File: config.mk
export PLATFORM = ihp-sg13g2
export DESIGN_NAME = ext_sram_ctl
export DESIGN_NICKNAME = d
export VERILOG_FILES = /design/src/rtl/ext_sram_pkg.sv /design/src/rtl/ext_sram_ctl.sv
export SDC_FILE = /design/constraint.sdc
export NUM_CORES = 1
export LEC_CHECK = 0
export ABC_AREA = 0
export BUFFER_PORTS_ARGS = -buffer_cell sg13g2_buf_2
export CORE_MARGIN = 18
export CORE_UTILIZATION = 51
export DETAILED_ROUTE_END_ITERATION = 6
export PLACE_DENSITY = 0.88
export SYNTH_ARGS = -nofsm -noshare
export SYNTH_HDL_FRONTEND = slang
export SYNTH_SLANG_ARGS = --single-unit
File: constraint.sdc
create_clock -name clk -period 1.6 [get_ports clk]
set_input_delay 0.24 -clock clk [delete_from_list [all_inputs] [get_ports clk]]
set_output_delay 0.24 -clock clk [all_outputs]
set_load 0.05 [all_outputs]
File: src/rtl/ext_sram_pkg.sv
// Shared types and helpers for the external asynchronous SRAM controller.
package ext_sram_pkg;

  typedef enum logic [1:0] {
    IDLE   = 2'd0,
    SETUP  = 2'd1,
    STROBE = 2'd2,
    HOLD   = 2'd3
  } state_t;

  localparam int DEF_WORD_WIDTH = 32;
  localparam int DEF_BUS_WIDTH  = 16;
  localparam int BEATS          = DEF_WORD_WIDTH / DEF_BUS_WIDTH;
  localparam int LANES          = DEF_BUS_WIDTH / 8;

  // Number of byte-address bits covered by one host word.
  function automatic int byte_shift(input int word_w);
    return $clog2(word_w / 8);
  endfunction

endpackage

File: src/rtl/ext_sram_ctl.sv
// Host-word to async-SRAM beat sequencer with wait states and byte masks.
// Optional macro EXT_SRAM_PIPE_EN: accept a new request in the final HOLD cycle.
module ext_sram_ctl
  import ext_sram_pkg::*;
#(
  parameter int ADDR_WIDTH  = 32,
  parameter int WORD_WIDTH  = 32,
  parameter int BUS_WIDTH   = 16,
  parameter int SRAM_AW     = 18,
  parameter int WAIT_STATES = 1
) (
  input  logic                    clk,
  input  logic                    rstn,
  input  logic                    valid,
  input  logic                    rw,
  input  logic [ADDR_WIDTH-1:0]   addr,
  input  logic [WORD_WIDTH-1:0]   wdata,
  input  logic [WORD_WIDTH/8-1:0] wmask,
  output logic                    ready,
  output logic [WORD_WIDTH-1:0]   rdata,
  output logic [SRAM_AW-1:0]      sram_addr,
  output logic [BUS_WIDTH-1:0]    sram_dq_o,
  input  logic [BUS_WIDTH-1:0]    sram_dq_i,
  output logic                    sram_dq_oe,
  output logic                    sram_ce_n,
  output logic                    sram_oe_n,
  output logic                    sram_we_n,
  output logic [BUS_WIDTH/8-1:0]  sram_be_n
);

  localparam int NBEATS = WORD_WIDTH / BUS_WIDTH;
  localparam int NLANES = BUS_WIDTH / 8;
  localparam int MW     = WORD_WIDTH / 8;
  localparam int SHIFT  = byte_shift(WORD_WIDTH);
  localparam int BW     = (NBEATS > 1) ? $clog2(NBEATS) : 1;
`ifdef EXT_SRAM_PIPE_EN
  localparam bit PIPE = 1'b1;
`else
  localparam bit PIPE = 1'b0;
`endif

  state_t                  state;
  logic [BW-1:0]           beat;
  logic [3:0]              wcnt;
  logic                    rw_q;
  logic [ADDR_WIDTH-1:0]   word_q;
  logic [WORD_WIDTH-1:0]   wdata_q;
  logic [MW-1:0]           wmask_q;

  logic                    last, accept, launch, l_rw;
  logic [BW-1:0]           l_beat;
  logic [ADDR_WIDTH-1:0]   l_word;
  logic [WORD_WIDTH-1:0]   l_wdata;
  logic [MW-1:0]           l_mask;

  function automatic logic [SRAM_AW-1:0] beat_addr(input logic [ADDR_WIDTH-1:0] word,
                                                   input logic [BW-1:0] b);
    logic [ADDR_WIDTH-1:0] a;
    a = word * ADDR_WIDTH'(NBEATS) + ADDR_WIDTH'(b);
    return a[SRAM_AW-1:0];
  endfunction

  function automatic logic [BUS_WIDTH-1:0] dslice(input logic [WORD_WIDTH-1:0] d,
                                                  input logic [BW-1:0] b);
    return d[int'(b)*BUS_WIDTH +: BUS_WIDTH];
  endfunction

  function automatic logic [NLANES-1:0] mslice(input logic [MW-1:0] m,
                                               input logic [BW-1:0] b);
    return m[int'(b)*NLANES +: NLANES];
  endfunction

  // A launch either starts a fresh request or advances to the next beat.
  always_comb begin
    last    = (beat == BW'(NBEATS - 1));
    accept  = valid && ((state == IDLE) || (PIPE && state == HOLD && last));
    launch  = accept || (state == HOLD && !last);
    l_rw    = accept ? rw : rw_q;
    l_word  = accept ? (addr >> SHIFT) : word_q;
    l_beat  = accept ? '0 : BW'(beat + 1'b1);
    l_wdata = accept ? wdata : wdata_q;
    l_mask  = accept ? wmask : wmask_q;
  end

  always_ff @(posedge clk) begin
    if (!rstn) begin
      state      <= IDLE;
      beat       <= '0;
      wcnt       <= '0;
      rw_q       <= 1'b0;
      word_q     <= '0;
      wdata_q    <= '0;
      wmask_q    <= '0;
      ready      <= 1'b0;
      rdata      <= '0;
      sram_addr  <= '0;
      sram_dq_o  <= '0;
      sram_dq_oe <= 1'b0;
      sram_ce_n  <= 1'b1;
      sram_oe_n  <= 1'b1;
      sram_we_n  <= 1'b1;
      sram_be_n  <= '1;
    end else begin
      ready <= 1'b0;
      if (launch) begin
        if (accept) begin
          rw_q    <= rw;
          word_q  <= addr >> SHIFT;
          wdata_q <= wdata;
          wmask_q <= wmask;
        end
        state      <= SETUP;
        beat       <= l_beat;
        sram_addr  <= beat_addr(l_word, l_beat);
        sram_dq_o  <= dslice(l_wdata, l_beat);
        sram_dq_oe <= l_rw;
        sram_be_n  <= l_rw ? ~mslice(l_mask, l_beat) : '0;
        sram_ce_n  <= 1'b0;
      end else begin
        case (state)
          SETUP: begin
            state     <= STROBE;
            wcnt      <= '0;
            sram_oe_n <= rw_q;
            // An all-zero lane mask still spends the strobe time, just without we_n.
            sram_we_n <= !(rw_q && (|mslice(wmask_q, beat)));
          end
          STROBE: begin
            if (wcnt == 4'(WAIT_STATES)) begin
              state     <= HOLD;
              sram_oe_n <= 1'b1;
              sram_we_n <= 1'b1;
              if (!rw_q) rdata[int'(beat)*BUS_WIDTH +: BUS_WIDTH] <= sram_dq_i;
              if (last) ready <= 1'b1;
            end else begin
              wcnt <= wcnt + 4'd1;
            end
          end
          HOLD: begin
            state      <= IDLE;
            sram_ce_n  <= 1'b1;
            sram_be_n  <= '1;
            sram_dq_oe <= 1'b0;
          end
          default: state <= IDLE;
        endcase
      end
    end
  end

endmodule

==> out/results.tsv <==
stage	metric	value	unit
timing	crit share post-route	0.848	
timing	# setup viols final	0	
synthesis	Synth Instances	483	
run_status	failing checks	fanout limit	
finish	post-route insts no fill	763	
timing	clock skew	0.00428	ns
synthesis	number of distinct library cells after synthesis	28	
timing	Setup TNS	0	ns
clock_tree	CTS buffer count	17	
timing	max-fanout violation count	1	
global_route	pin count of the biggest net entering global routing	17	
clock_tree	clock net sink count	100	
timing	Max Clock Freq	737	MHz
route	1st-pass router iterations	5	
die	Starting Density	0.518	
timing	Slew Limit Headroom	0.843	
finish	area grow syn2layout	29.0	%
worst_setup_path	critical path class	flop to flop	
synthesis	YS warnings	1	
route	# DRC	0	
run_status	status	finished, violations left	
worst_setup_path	Max Fanout on Critical Path	7	
route	WL per Instance	23.7	µm
synthesis	Synth Cell Area	0.00863	mm²
pwr	pwr dens	512	mW/mm²
finish	layout net count	841	
clock_tree	CTS tree	done	
clock_tree	clock buffer depth	2	
die	core footprint	0.0167	mm²
finish	core occupancy in the finished layout	0.668	
clock_tree	H-tree depth	4	
die	DIE AREA	0.0276	mm²
die	I/O Pins	161	
die	DIE WIDTH	166	µm
finish	Fillers	820	
clock_tree	clock-pin slew on the worst setup and hold paths	0.04	ns
clock_tree	postcts setup bufs	0	
die	row count	34	
timing	Final Slew Violations	0	
synthesis	register area share after synthesis	0.568	
finish	proportion of layout cells with a drive suffix above 1	0.267	
clock_tree	CTS Hold Buffers Added	0	
placed_design	IO Port Bufs	145	
route	DR vias	3990	
die	Die H	166	µm
worst_setup_path	Worst path slowest cell	nor4_2	
placed_design	dpl cells	734	
timing	unrepaired setup endpoints after global routing	no	
timing	Least-Margin Pin Slew	0.395	ns
pwr	leak pwr	0.407	µW
worst_setup_path	startpoint class of the critical path	flop	
placed_design	RePlAce Congestion	0.527	
placed_design	DP Area	0.0107	mm²
worst_setup_path	CP cell instances	or4_1, nor4_2, buf_1, nand2_2, a21oi_2	
finish	ant diodes	0	
route	Routed WL	18100	µm
clock_tree	clk root buf	buf_4	
worst_setup_path	slowest stage delay, CP	0.35	ns
timing	Period minus WS final	1.36	ns
worst_setup_path	WP data required	1.80	ns
global_route	vias in the first global route	4087	
pwr	maximum VDD drop	6110	µV
global_route	grt total ovfl	0	
job	Max-Cap Viols	0	
synthesis	Seq cells post-synth	100	
die	# Taps	0	
clock_tree	post_cts resized	0	
clock_tree	insertion delay to the later sink of the worst-skew pair	0.33	ns
route	First DRT Iteration DRCs	283	
worst_setup_path	WP data arrival	1.56	ns
global_route	total track usage	0.0883	
synthesis	Avg Inst Size Synth	17.9	µm²
route	drt via density	5.23	
placed_design	HPWL Detailed	14700	µm
timing	Fin Hold WS	0.0772	ns
worst_setup_path	Critical Path End Type	flop	
finish	design area	0.0111	mm²
global_route	initial antenna violation count	0	
global_route	first-pass GRT wire length	27800	µm
synthesis	ys flop type	dfrbpq_1	
min_path	worst min-delay path class	input port to flop	
timing	final hold viol count	0	
route	post-route ant nets	0	
[placed cells by master, fill, tap and decap left out, types with 2 or more instances in the layout]
cell type,count
a21oi_1,48
a21oi_2,16
a22oi_1,2
and2_1,20
buf_1,42
buf_2,149
buf_4,3
buf_8,19
dfrbpq_1,100
inv_1,17
mux2_1,31
nand2_1,85
nand2_2,16
nand2b_1,17
nand3_1,6
nand3b_1,5
nand4_1,3
nor2_1,37
nor2b_1,4
nor3_1,7
nor4_1,2
o21ai_1,24
or2_1,5
or4_1,2
tiehi,100
[worst max-delay path, delay by kind of cell (launching register included)]
kind | cells | cell delay (ns)
AOI/OAI and AO/OA | 1 | 0.07
DFF | 1 | 0.23
buffers and inverters | 1 | 0.23
and+or+nand+nor | 3 | 0.70
[kinds of logic (layout without fill, tap and decap cells)]
group / after synthesis / after routing / synth area share
compound gates: 91 / 91 / 0.107
other cells: 1 / 100 / 0.000841
flops: 100 / 100 / 0.568
mux: 31 / 31 / 0.0652
xor+xnor: 1 / 1 / 0.00168
buf+inv: 49 / 230 / 0.0532
simple gates: 210 / 210 / 0.204
[Yosys cell counts (6+ instances only)]
cell type  number  area, µm²
dfrbpq_1      100       4900
nand2_1        85        617
a21oi_1        48        435
nor2_1         37        269
mux2_1         31        562
buf_1          25        181
o21ai_1        24        218
and2_1         20        181
nand2b_1       17        154
a21oi_2        16        232
nand2_2        16        174
buf_2          13        118
nor3_1          7       63.5
nand3_1         6       54.4
[through the flow]
step / total power [µW] / setup WS [ns]
finish: 5700 / 0.242
detailed placement: 4330 / 0.235
global route: 5890 / 0.139
global placement: 4300 / 0.269
CTS: 5730 / 0.220
floorplan: 4080 / 0.436
[worst paths after layout]
check | start | to | slack [ns] | cells past startpoint
hold reg to reg | sram_addr[13] | sram_addr[13] | 0.30 | 2
setup / recovery | state[0] | rdata[8] | 0.24 | 5
setup reg to reg | state[0] | rdata[8] | 0.24 | 5
hold / removal | addr[13] | sram_addr[12] | 0.08 | 3
[final cells by class]
type / count / area (µm²) / area share
inverter: 5 / 27.2 / 0.00245
tie: 100 / 726 / 0.0652
timing repair buffer: 196 / 1760 / 0.158
clock buffer: 17 / 392 / 0.0352
multi-input combinational: 333 / 3260 / 0.293
sequential: 100 / 4900 / 0.440
clock inverter: 12 / 65.3 / 0.00587
[routing by layer]
metal   wire length (µm)  up-vias  track usage
Metal1                 -     2124            -
Metal2             10600     1775        0.251
Metal3              6750       89        0.117
Metal4               675        2      0.00296
Metal5                 2        -            0
[flip-flops by register name, summed over array words and instances, names as in the netlist]
| signal | cells |
|---|---|
| state | 2 |
| sram_be_n | 2 |
| sram_ce_n | 1 |
| wmask_q | 4 |
| sram_dq_o | 16 |
| wdata_q | 16 |
| rdata | 32 |
| sram_dq_oe | 1 |
| sram_oe_n | 1 |
| word_q | 1 |
| sram_we_n | 1 |
| sram_addr | 17 |
| wcnt | 4 |
| ready | 1 |
| rw_q | 1 |
[where the power goes]
part	switching (µW)	internal [µW]
clock	623	777
sequential	55.8	3550
combinational	448	242
Note: power is estimated with default switching activity, not from simulation.
